===== src/rtl/edge_detect_pkg.sv =====
// Shared constants for the multi-channel hit edge detector: channel modes,
// event polarity encoding and the event arbiter states.
package edge_detect_pkg;

  localparam logic [1:0] MODE_OFF  = 2'b00;
  localparam logic [1:0] MODE_RISE = 2'b01;
  localparam logic [1:0] MODE_FALL = 2'b10;
  localparam logic [1:0] MODE_BOTH = 2'b11;

  localparam logic EV_RISE = 1'b1;
  localparam logic EV_FALL = 1'b0;

  typedef enum logic {
    ARB_IDLE    = 1'b0,
    ARB_PRESENT = 1'b1
  } arb_state_e;

  function automatic logic mode_accepts(input logic [1:0] mode, input logic ev_type);
    if (mode == MODE_OFF) return 1'b0;
    if (ev_type == EV_RISE) return (mode == MODE_RISE) || (mode == MODE_BOTH);
    return (mode == MODE_FALL) || (mode == MODE_BOTH);
  endfunction

endpackage


===== src/rtl/edge_detect_chan.sv =====
// One hit channel: synchroniser, edge detect, mode qualification, hold-off and
// a single-entry pending slot. Raw pulses and pending appear SYNC_STAGES+1 cycles after sampling.
module edge_detect_chan
  import edge_detect_pkg::*;
#(
  parameter int SYNC_STAGES = 2,
  parameter int HOLDOFF_W   = 4
`ifdef EDGE_DETECT_TIMESTAMP_EN
  , parameter int TS_W      = 16
`endif
) (
  input  logic                 clk,
  input  logic                 rst_n,
  input  logic                 hit,
  input  logic                 enable,
  input  logic [1:0]           mode,
  input  logic [HOLDOFF_W-1:0] holdoff,
  input  logic                 ack,
  input  logic                 clr_overflow,
`ifdef EDGE_DETECT_TIMESTAMP_EN
  input  logic [TS_W-1:0]      ts_now,
  output logic [TS_W-1:0]      ts,
`endif
  output logic                 rise,
  output logic                 fall,
  output logic                 pending,
  output logic                 ev_type,
  output logic                 overflow
);

  logic [SYNC_STAGES-1:0] sync_q, sync_d;
  logic                   hist_q, hist_d;
  logic                   rise_e_q, rise_e_d, fall_e_q, fall_e_d;
  logic                   rise_q, rise_d, fall_q, fall_d;
  logic [HOLDOFF_W-1:0]   hold_q, hold_d;
  logic                   pend_q, pend_d, type_q, type_d, ovf_q, ovf_d;
  logic                   synced, new_type, qualified, accept;
`ifdef EDGE_DETECT_TIMESTAMP_EN
  logic [TS_W-1:0]        ts_q, ts_d;
`endif

  generate
    if (SYNC_STAGES == 1) begin : g_sync1
      assign sync_d = hit;
    end else begin : g_syncn
      assign sync_d = {sync_q[SYNC_STAGES-2:0], hit};
    end
  endgenerate

  assign synced = sync_q[SYNC_STAGES-1];

  always_comb begin
    hist_d    = synced;
    rise_e_d  = synced & ~hist_q;
    fall_e_d  = ~synced & hist_q;
    rise_d    = rise_e_q & enable;
    fall_d    = fall_e_q & enable;
    new_type  = rise_e_q ? EV_RISE : EV_FALL;
    qualified = enable & (rise_e_q | fall_e_q) & mode_accepts(mode, new_type);
    accept    = qualified & (hold_q == '0);

    hold_d = hold_q;
    if (accept) hold_d = holdoff;
    else if (hold_q != '0) hold_d = hold_q - HOLDOFF_W'(1);

    pend_d = pend_q;
    type_d = type_q;
    ovf_d  = ovf_q;
`ifdef EDGE_DETECT_TIMESTAMP_EN
    ts_d   = ts_q;
`endif
    if (ack) pend_d = 1'b0;
    if (clr_overflow) ovf_d = 1'b0;
    // A slot being drained this cycle can take the new event without loss.
    if (accept) begin
      if (pend_q && !ack) begin
        ovf_d = 1'b1;
      end else begin
        pend_d = 1'b1;
        type_d = new_type;
`ifdef EDGE_DETECT_TIMESTAMP_EN
        ts_d   = ts_now;
`endif
      end
    end
  end

  always_ff @(posedge clk or negedge rst_n) begin
    if (!rst_n) begin
      sync_q   <= '0;
      hist_q   <= 1'b0;
      rise_e_q <= 1'b0;
      fall_e_q <= 1'b0;
      rise_q   <= 1'b0;
      fall_q   <= 1'b0;
      hold_q   <= '0;
      pend_q   <= 1'b0;
      type_q   <= 1'b0;
      ovf_q    <= 1'b0;
`ifdef EDGE_DETECT_TIMESTAMP_EN
      ts_q     <= '0;
`endif
    end else begin
      sync_q   <= sync_d;
      hist_q   <= hist_d;
      rise_e_q <= rise_e_d;
      fall_e_q <= fall_e_d;
      rise_q   <= rise_d;
      fall_q   <= fall_d;
      hold_q   <= hold_d;
      pend_q   <= pend_d;
      type_q   <= type_d;
      ovf_q    <= ovf_d;
`ifdef EDGE_DETECT_TIMESTAMP_EN
      ts_q     <= ts_d;
`endif
    end
  end

  assign rise     = rise_q;
  assign fall     = fall_q;
  assign pending  = pend_q;
  assign ev_type  = type_q;
  assign overflow = ovf_q;
`ifdef EDGE_DETECT_TIMESTAMP_EN
  assign ts       = ts_q;
`endif

endmodule


===== src/rtl/edge_detect_multi.sv =====
// NCH-channel hit edge detector with lowest-index-first event hand-off over valid/ready.
// One event per two cycles; outputs held while valid and not ready. EDGE_DETECT_TIMESTAMP_EN adds oEventTs capture.
module edge_detect_multi
  import edge_detect_pkg::*;
#(
  parameter int NCH         = 4,
  parameter int SYNC_STAGES = 2,
  parameter int HOLDOFF_W   = 4,
  parameter int TS_W        = 16,
  localparam int CH_W       = (NCH > 1) ? $clog2(NCH) : 1
) (
  input  logic                 iClk,
  input  logic                 iRst_n,
  input  logic [NCH-1:0]       iHit,
  input  logic                 iEnable,
  input  logic [2*NCH-1:0]     iMode,
  input  logic [HOLDOFF_W-1:0] iHoldoff,
  output logic [NCH-1:0]       oRise,
  output logic [NCH-1:0]       oFall,
  output logic                 oEventValid,
  input  logic                 iEventReady,
  output logic [CH_W-1:0]      oEventCh,
  output logic                 oEventType,
  output logic [NCH-1:0]       oOverflow,
  input  logic                 iClrOverflow,
  output logic [TS_W-1:0]      oEventTs
);

  logic [NCH-1:0] pend, ev_type_v, ack;
  arb_state_e     state_q, state_d;
  logic [CH_W-1:0] ch_q, ch_d, sel_ch;
  logic           type_q, type_d, sel_type, handshake;
`ifdef EDGE_DETECT_TIMESTAMP_EN
  logic [TS_W-1:0] ts_ch [NCH];
  logic [TS_W-1:0] ts_cnt_q, ts_cnt_d, ev_ts_q, ev_ts_d, sel_ts;
`endif

  generate
    for (genvar c = 0; c < NCH; c++) begin : g_chan
      edge_detect_chan #(
        .SYNC_STAGES (SYNC_STAGES),
        .HOLDOFF_W   (HOLDOFF_W)
`ifdef EDGE_DETECT_TIMESTAMP_EN
        , .TS_W      (TS_W)
`endif
      ) u_chan (
        .clk          (iClk),
        .rst_n        (iRst_n),
        .hit          (iHit[c]),
        .enable       (iEnable),
        .mode         (iMode[2*c +: 2]),
        .holdoff      (iHoldoff),
        .ack          (ack[c]),
        .clr_overflow (iClrOverflow),
`ifdef EDGE_DETECT_TIMESTAMP_EN
        .ts_now       (ts_cnt_q),
        .ts           (ts_ch[c]),
`endif
        .rise         (oRise[c]),
        .fall         (oFall[c]),
        .pending      (pend[c]),
        .ev_type      (ev_type_v[c]),
        .overflow     (oOverflow[c])
      );
    end
  endgenerate

  // Scan from the top down so the lowest pending index wins.
  always_comb begin
    sel_ch   = '0;
    sel_type = 1'b0;
`ifdef EDGE_DETECT_TIMESTAMP_EN
    sel_ts   = '0;
`endif
    for (int c = NCH - 1; c >= 0; c--) begin
      if (pend[c]) begin
        sel_ch   = CH_W'(c);
        sel_type = ev_type_v[c];
`ifdef EDGE_DETECT_TIMESTAMP_EN
        sel_ts   = ts_ch[c];
`endif
      end
    end
  end

  assign handshake = (state_q == ARB_PRESENT) && iEventReady;

  always_comb begin
    ack = '0;
    for (int c = 0; c < NCH; c++) ack[c] = handshake && (ch_q == CH_W'(c));
  end

  always_comb begin
    state_d = state_q;
    ch_d    = ch_q;
    type_d  = type_q;
`ifdef EDGE_DETECT_TIMESTAMP_EN
    ev_ts_d  = ev_ts_q;
    ts_cnt_d = ts_cnt_q + TS_W'(1);
`endif
    case (state_q)
      ARB_IDLE: begin
        if (|pend) begin
          state_d = ARB_PRESENT;
          ch_d    = sel_ch;
          type_d  = sel_type;
`ifdef EDGE_DETECT_TIMESTAMP_EN
          ev_ts_d = sel_ts;
`endif
        end
      end
      ARB_PRESENT: if (iEventReady) state_d = ARB_IDLE;
      default: state_d = ARB_IDLE;
    endcase
  end

  always_ff @(posedge iClk or negedge iRst_n) begin
    if (!iRst_n) begin
      state_q  <= ARB_IDLE;
      ch_q     <= '0;
      type_q   <= 1'b0;
`ifdef EDGE_DETECT_TIMESTAMP_EN
      ev_ts_q  <= '0;
      ts_cnt_q <= '0;
`endif
    end else begin
      state_q  <= state_d;
      ch_q     <= ch_d;
      type_q   <= type_d;
`ifdef EDGE_DETECT_TIMESTAMP_EN
      ev_ts_q  <= ev_ts_d;
      ts_cnt_q <= ts_cnt_d;
`endif
    end
  end

  assign oEventValid = (state_q == ARB_PRESENT);
  assign oEventCh    = ch_q;
  assign oEventType  = type_q;
`ifdef EDGE_DETECT_TIMESTAMP_EN
  assign oEventTs    = ev_ts_q;
`else
  assign oEventTs    = '0;
`endif

endmodule


===== config.mk =====
export PLATFORM = ihp-sg13g2
export DESIGN_NAME = edge_detect_multi
export DESIGN_NICKNAME = d
export VERILOG_FILES = /design/src/rtl/edge_detect_pkg.sv /design/src/rtl/edge_detect_chan.sv /design/src/rtl/edge_detect_multi.sv
export SDC_FILE = /design/constraint.sdc
export NUM_CORES = 1
export LEC_CHECK = 0
export BUFFER_PORTS_ARGS = -buffer_cell sg13g2_buf_4
export CAP_MARGIN = 10
export CORE_MARGIN = 20
export CORE_UTILIZATION = 49
export DETAILED_ROUTE_END_ITERATION = 7
export PLACE_DENSITY = 0.85
export SYNTH_ARGS = -nofsm -noshare
export SYNTH_HDL_FRONTEND = slang
export SYNTH_SLANG_ARGS = --single-unit

===== constraint.sdc =====
create_clock -name iClk -period 0.9 [get_ports iClk]
set_input_delay 0.09 -clock iClk [delete_from_list [all_inputs] [get_ports iClk]]
set_output_delay 0.09 -clock iClk [all_outputs]
set_load 0.01 [all_outputs]

### Yosys cells after proc, flatten, opt, wreduce, memory -nomap -nowiden

Index checks and enable logic that the tools add are counted.

| word-level totals | value |
|---|---|
| register bits after elaboration | 60 |
| word-level logic and storage cells | 226 |

| cells by class | value |
|---|---|
| $add $sub $neg | 4 |
| equality and inequality tests | 15 |
| multiplexer cells | 75 |
| bitwise operators | 45 |
| reductions and logical operators | 44 |

Operators with widths:

| operator | count |
|---|---|
| $mux W1 | 62 |
| $mux W4 | 8 |
| $and A1 B1 Y1 | 28 |
| $eq A2 B2 Y1 const B | 10 |
| $logic_not A4 Y1 | 4 |
| $reduce_bool A4 Y1 | 4 |
| $sub A4 B1 Y4 const B | 4 |
| $not A1 Y1 | 13 |
| $eq A2 B1 Y1 const B | 5 |
| $logic_not A2 Y1 | 5 |
| $reduce_and A2 Y1 | 5 |
| $logic_and A1 B1 Y1 | 9 |
| $logic_or A1 B1 Y1 | 8 |
| $mux W2 | 4 |
| $reduce_bool A2 Y1 | 4 |
| $logic_not A1 Y1 | 4 |
| $or A1 B1 Y1 | 4 |
| $reduce_or A4 Y1 | 1 |
| $pmux W1 S2 | 1 |

### Logic depth before layout (Yosys ltp)

| logic depth | value |
|---|---|
| depth after elaboration | 8 |
| depth in mapped cells | 5 |

### Modules after synthesis

From an unflattened synthesis, not the netlist that was laid out.

| second synthesis, totals | value |
|---|---|
| cells, all modules | 216 |
| area total of the unflattened synthesis | 4365.4 µm² |

By module, submodules not included:

| module | times used | cells each | area an instance (µm²) | sequential area each (µm²) |
|---|---|---|---|---|
| edge_detect_chan | 4 | 42 | 952.6 | 685.8 |
| edge_detect_multi | 1 | 48 | 555.1 | 196.0 |

### Least setup slack after synthesis

No wires, ideal clock.

| path | value |
|---|---|
| path kind | register -> register |
| from | reg state_q (netlist: oEventValid) |
| to | reg g_chan[1].u_chan.type_q |
| data arrival time | 0.785 ns |
| data required time | 0.782 ns |
| slack | -0.003 ns |
| cell stages (with the launch flop) | 6 |
| buffers on the path | 1 |
| clock period less this slack | 0.903 ns |
| cells stage by stage | dfrbpq_1 buf_8 nand3b_1 o21ai_1 nand3_1 mux2_1 |

| between the ends | value |
|---|---|
| longest elaborated chain between the ends | 6 |

RTL lines:

| element | line | source |
|---|---|---|
| from (decl) | edge_detect_multi.sv:30 | `arb_state_e state_q, state_d;` |
| from (signal assigned) | edge_detect_multi.sv:127 | `state_q <= state_d;` |
| $logic_and A1 B1 Y1 | edge_detect_multi.sv:86 | `assign handshake = (state_q == ARB_PRESENT) && iEventReady;` |
| $logic_and A1 B1 Y1 | edge_detect_multi.sv:90 | `for (int c = 0; c < NCH; c++) ack[c] = handshake && (ch_q == CH_W'(c));` |
| $logic_not A1 Y1 | edge_detect_chan.sv:76 | `if (pend_q && !ack) begin` |
| $logic_and A1 B1 Y1 | edge_detect_chan.sv:76 |  |
| $not A1 Y1 (no line) | -- |  |
| $reduce_and A2 Y1 (no line) | -- |  |
| to (signal assigned) | edge_detect_chan.sv:112 | `type_q <= type_d;` |
| to (decl) | edge_detect_chan.sv:36 | `logic pend_q, pend_d, type_q, type_d, ovf_q, ovf_d;` |

No other way between the ends.
A chain may end at the register's enable or synchronous reset.

### Final worst setup path

| path | value |
|---|---|
| from | in iEventReady |
| to | reg g_chan[2].u_chan.type_q |

| between the ends | value |
|---|---|
| longest elaborated chain between the ends | 6 |

RTL lines:

| element | line | source |
|---|---|---|
| from (decl) | edge_detect_multi.sv:21 | `input logic iEventReady,` |
| $logic_and A1 B1 Y1 | edge_detect_multi.sv:86 |  |
| $logic_and A1 B1 Y1 | edge_detect_multi.sv:90 |  |
| $logic_not A1 Y1 | edge_detect_chan.sv:76 |  |
| $logic_and A1 B1 Y1 | edge_detect_chan.sv:76 |  |
| $not A1 Y1 (no line) | -- |  |
| $reduce_and A2 Y1 (no line) | -- |  |
| to (signal assigned) | edge_detect_chan.sv:112 |  |
| to (decl) | edge_detect_chan.sv:36 |  |

No other way between the ends.

==> run summary <==
Final setup violation count -> 1
gr usage total -> 0.0623
fraction of the yosys area taken by sequential cells -> 0.655
kind of start point of the critical path -> input port
maximum ir drop on the vdd rail -> 11600 µV
die boundary height -> 136 µm
Buf/Inv on CP -> 2
fin nets -> 341
Reg clk slew, reported paths -> 0.03 ns
most frequent cells in the layout -> sg13g2_dfrbpq_1, sg13g2_buf_1, sg13g2_buf_4
ANT nets after route -> 0
maximum fanout count along the critical path -> 3
Final Cycle Share -> 1.05
clock buffers created by TritonCTS -> 17
setup_tns -> -0.0480 ns
Syn Inst Count -> 229
DR WL/cell -> 24.3 µm
top cell type's share of synthesized area -> 0.655
final worst-path setup slack -> -0.0480 ns
Internal Power -> 6.69 mW
switching share of power -> 0.215
Initial Utilization -> 0.518
register bit total from synthesis -> 60
area of the die -> 18400 µm²
number of vias after detailed routing -> 1804
Clock Latency Late Sink -> 0.33 ns
placed cells -> 282
Area growth syn-to-layout -> 32.2%
cell-by-cell listing of the critical path -> dlygate4sd3_1, buf_4, nand3_1, o21ai_1, nand3_1, mux2_1
total wire length after detailed routing -> 8080 µm
Top Family by Delay on Critical Path -> buffers and inverters
CTS H-tree depth -> 4
root buf cell -> sg13g2_buf_4
aggregate global routing overflow -> 0
Final Critical Period -> 0.948 ns
endpoints failing hold -> 0
filler-free cell count of the finished design -> 333
first-pass GRT wire length -> 12100 µm
Placement Cell Area -> 5130 µm²
most common cell after layout, fill and taps aside -> sg13g2_dfrbpq_1
net switching power -> 1.84 mW
critical path's largest stage delay -> 0.35 ns
Max-Slew Margin vs Limit -> 0.912
total standard cell area after synthesis -> 4490 µm²
required time at the endpoint of the critical path -> 1.11 ns
Ys Warns -> 1
mean area per synthesized cell -> 19.6 µm²
detailed-route vias per instance -> 5.42
Metal4 wire len -> 194 µm
Crit-path slowest cell -> sg13g2_dlygate4sd3_1
HPWL Detailed -> 5910 µm
Metal3 WL -> 3260 µm
Critical Path Most Common Cell -> sg13g2_nand3_1
proportion of power drawn by combinational gates -> 0.183
pin count of the biggest net entering global routing -> 17
number of design-rule violations left by the first detailed-router iteration -> 127
number of antenna violations at the first check in global routing -> 0
proportion of power drawn by flip-flops and latches -> 0.550
final-report max-slew violation count -> 0
Die Span X -> 136 µm
slew at the pin with the worst max-slew slack -> 0.221 ns
class of the tightest hold or removal check -> input port to register
number of clock sinks -> 60
number of placement rows -> 24
residual DRC count -> 0
proportion of layout cells with a drive suffix above 1 -> 0.252
Leakage Power -> 222 nW
arrival time worst endpoint -> 1.16 ns
RSZ-0062 raised after global routing -> true
clock tree from TritonCTS -> done
top sig layer -> Metal4
core box area -> 8670 µm²
number of I/O pins -> 53
antenna fix cells -> 0
maxcap violations -> 0
worst clock skew on the final layout -> 0.00350 ns
Well Taps -> 0
top cells by area in the synthesized netlist -> sg13g2_dfrbpq_1, sg13g2_nand2_1, sg13g2_buf_1
failing checks -> fanout limit, setup timing
first-pass detailed-route iteration total -> 4
Clk network pwr share -> 0.266
Unique masters post-synth -> 23
last weighted congestion value of the routability-driven placer -> 0.533
pins over their fanout limit -> 1
maximum achievable frequency -> 1050 MHz
vias in the first global route -> 1838
status -> finished with violations
Metal2 wire length -> 4620 µm
startpoint-to-endpoint class of the critical path -> input port to register
Synth area leader -> sg13g2_dfrbpq_1
Buffers on Ports -> 36
kind of end point of the critical path -> register
buffer depth of the longest clock path -> 2
Power Dens Cells -> 1440 nW/µm²
summed area of non-filler cells in the final layout -> 5930 µm²
-- power groups by stage --
stage / Clock, mW / Sequential [mW] / Combinational [mW]
5_1_grt: 2.43 / 4.74 / 1.73
4_1_cts: 2.30 / 4.68 / 1.48
3_5_place_dp: 0 / 4.71 / 1.43
3_3_place_gp: 0 / 4.69 / 1.37
2_1_floorplan: 0 / 4.70 / 0.861
6_report: 2.27 / 4.69 / 1.56
-- synthesized netlist by cell type --
cell type / n
sg13g2_buf_8: 2
sg13g2_a21oi_1: 17
sg13g2_o21ai_1: 17
sg13g2_buf_1: 28
sg13g2_nor2b_1: 10
sg13g2_nand3_1: 9
sg13g2_nand2b_1: 7
sg13g2_a22oi_1: 1
sg13g2_inv_1: 6
sg13g2_nor3_1: 1
sg13g2_mux2_1: 5
sg13g2_nor2_2: 3
sg13g2_a21o_1: 1
sg13g2_dfrbpq_1: 60
sg13g2_or3_1: 4
sg13g2_and2_1: 8
sg13g2_nand3b_1: 5
sg13g2_nor2_1: 8
sg13g2_tielo: 1
sg13g2_xnor2_1: 1
sg13g2_a221oi_1: 2
sg13g2_nand2_1: 29
sg13g2_xor2_1: 4
-- final cells by class --
cell class	instances	area [µm²]
fill	382	2730
multi-input combinational	132	1320
timing repair buffer	87	1020
inverter	6	32.7
clock inverter	4	21.8
tie	16	116
sequential	60	2950
clock buffer	28	472
-- worst min-delay path, delay by kind of cell --
kind,cells,cell delay [ns]
buf+inv,2,0.18
simple gates,1,0.09
-- per-layer routing --
layer / global-route usage / vias up
Metal1: - / 971
Metal2: 0.162 / 799
Metal3: 0.0952 / 34
Metal4: 0 / 0
Metal5: 0 / -
-- per-stage QoR --
| stage | worst slack [ns] | total power [mW] | utilization | hold WS (ns) |
|---|---|---|---|---|
| after floorplan | 0.0103 | 5.56 | - | 0.122 |
| after global placement | -0.0150 | 6.06 | 0.592 | 0.182 |
| after detailed placement | -0.0173 | 6.14 | 0.592 | 0.182 |
| after CTS | 0.00921 | 8.46 | 0.670 | 0.0629 |
| after global routing | -0.0946 | 8.90 | 0.684 | 0.0534 |
| final | -0.0480 | 8.53 | 0.684 | 0.0714 |
-- state kept, by name, summed over array words and instances (netlist names) --
register / flops
oEventValid: 1
oEventCh: 2
g_chan.u_chan.rise: 4
g_chan.u_chan.rise_e_q: 4
g_chan.u_chan.sync_q: 8
oEventType: 1
g_chan.u_chan.ev_type: 4
g_chan.u_chan.fall_e_q: 4
g_chan.u_chan.pending: 4
g_chan.u_chan.overflow: 4
g_chan.u_chan.hist_q: 4
g_chan.u_chan.fall: 4
g_chan.u_chan.hold_q: 16
-- timing repair --
item / 4_1_cts / 5_1_grt
endpoints found under the setup margin: 7 / 20
resized for setup: 4 / 18
cloned: 0 / 0
endpoints found under the hold margin: 22 / 0
setup buffers: 0 / 9
hold buffers: 10 / 0
pin swaps: 0 / 8
-- cells by family after synthesis --
group	count (synthesis)	share of synthesized area
AND/OR/NAND/NOR	84	0.163
flip-flops	60	0.655
AO/OA/AOI/OAI	38	0.0805
buffers and inverters	36	0.0631
XOR/XNOR	5	0.0162
multiplexers	5	0.0202
other	1	0.00162
-- path summary, 6_finish.rpt --
| kind | startpoint | end | slack, ns | depth (start not counted) |
|---|---|---|---|---|
| min in group asynchronous | iRst_n | g_chan[0].u_chan.hold_q[0] | 0.34 | 2 |
| worst min-delay path | iEnable | g_chan[1].u_chan.fall | 0.07 | 3 |
| worst max register to register | oEventValid | g_chan[2].u_chan.ev_type | -0.04 | 4 |
| worst max-delay path | iEventReady | g_chan[2].u_chan.ev_type | -0.05 | 6 |
| max in group asynchronous | iRst_n | g_chan[0].u_chan.ev_type | 0.23 | 4 |
| worst min register to register | g_chan[1].u_chan.sync_q[0] | g_chan[1].u_chan.sync_q[1] | 0.20 | 0 |
No activity file was read; power rests on OpenSTA's default activity.
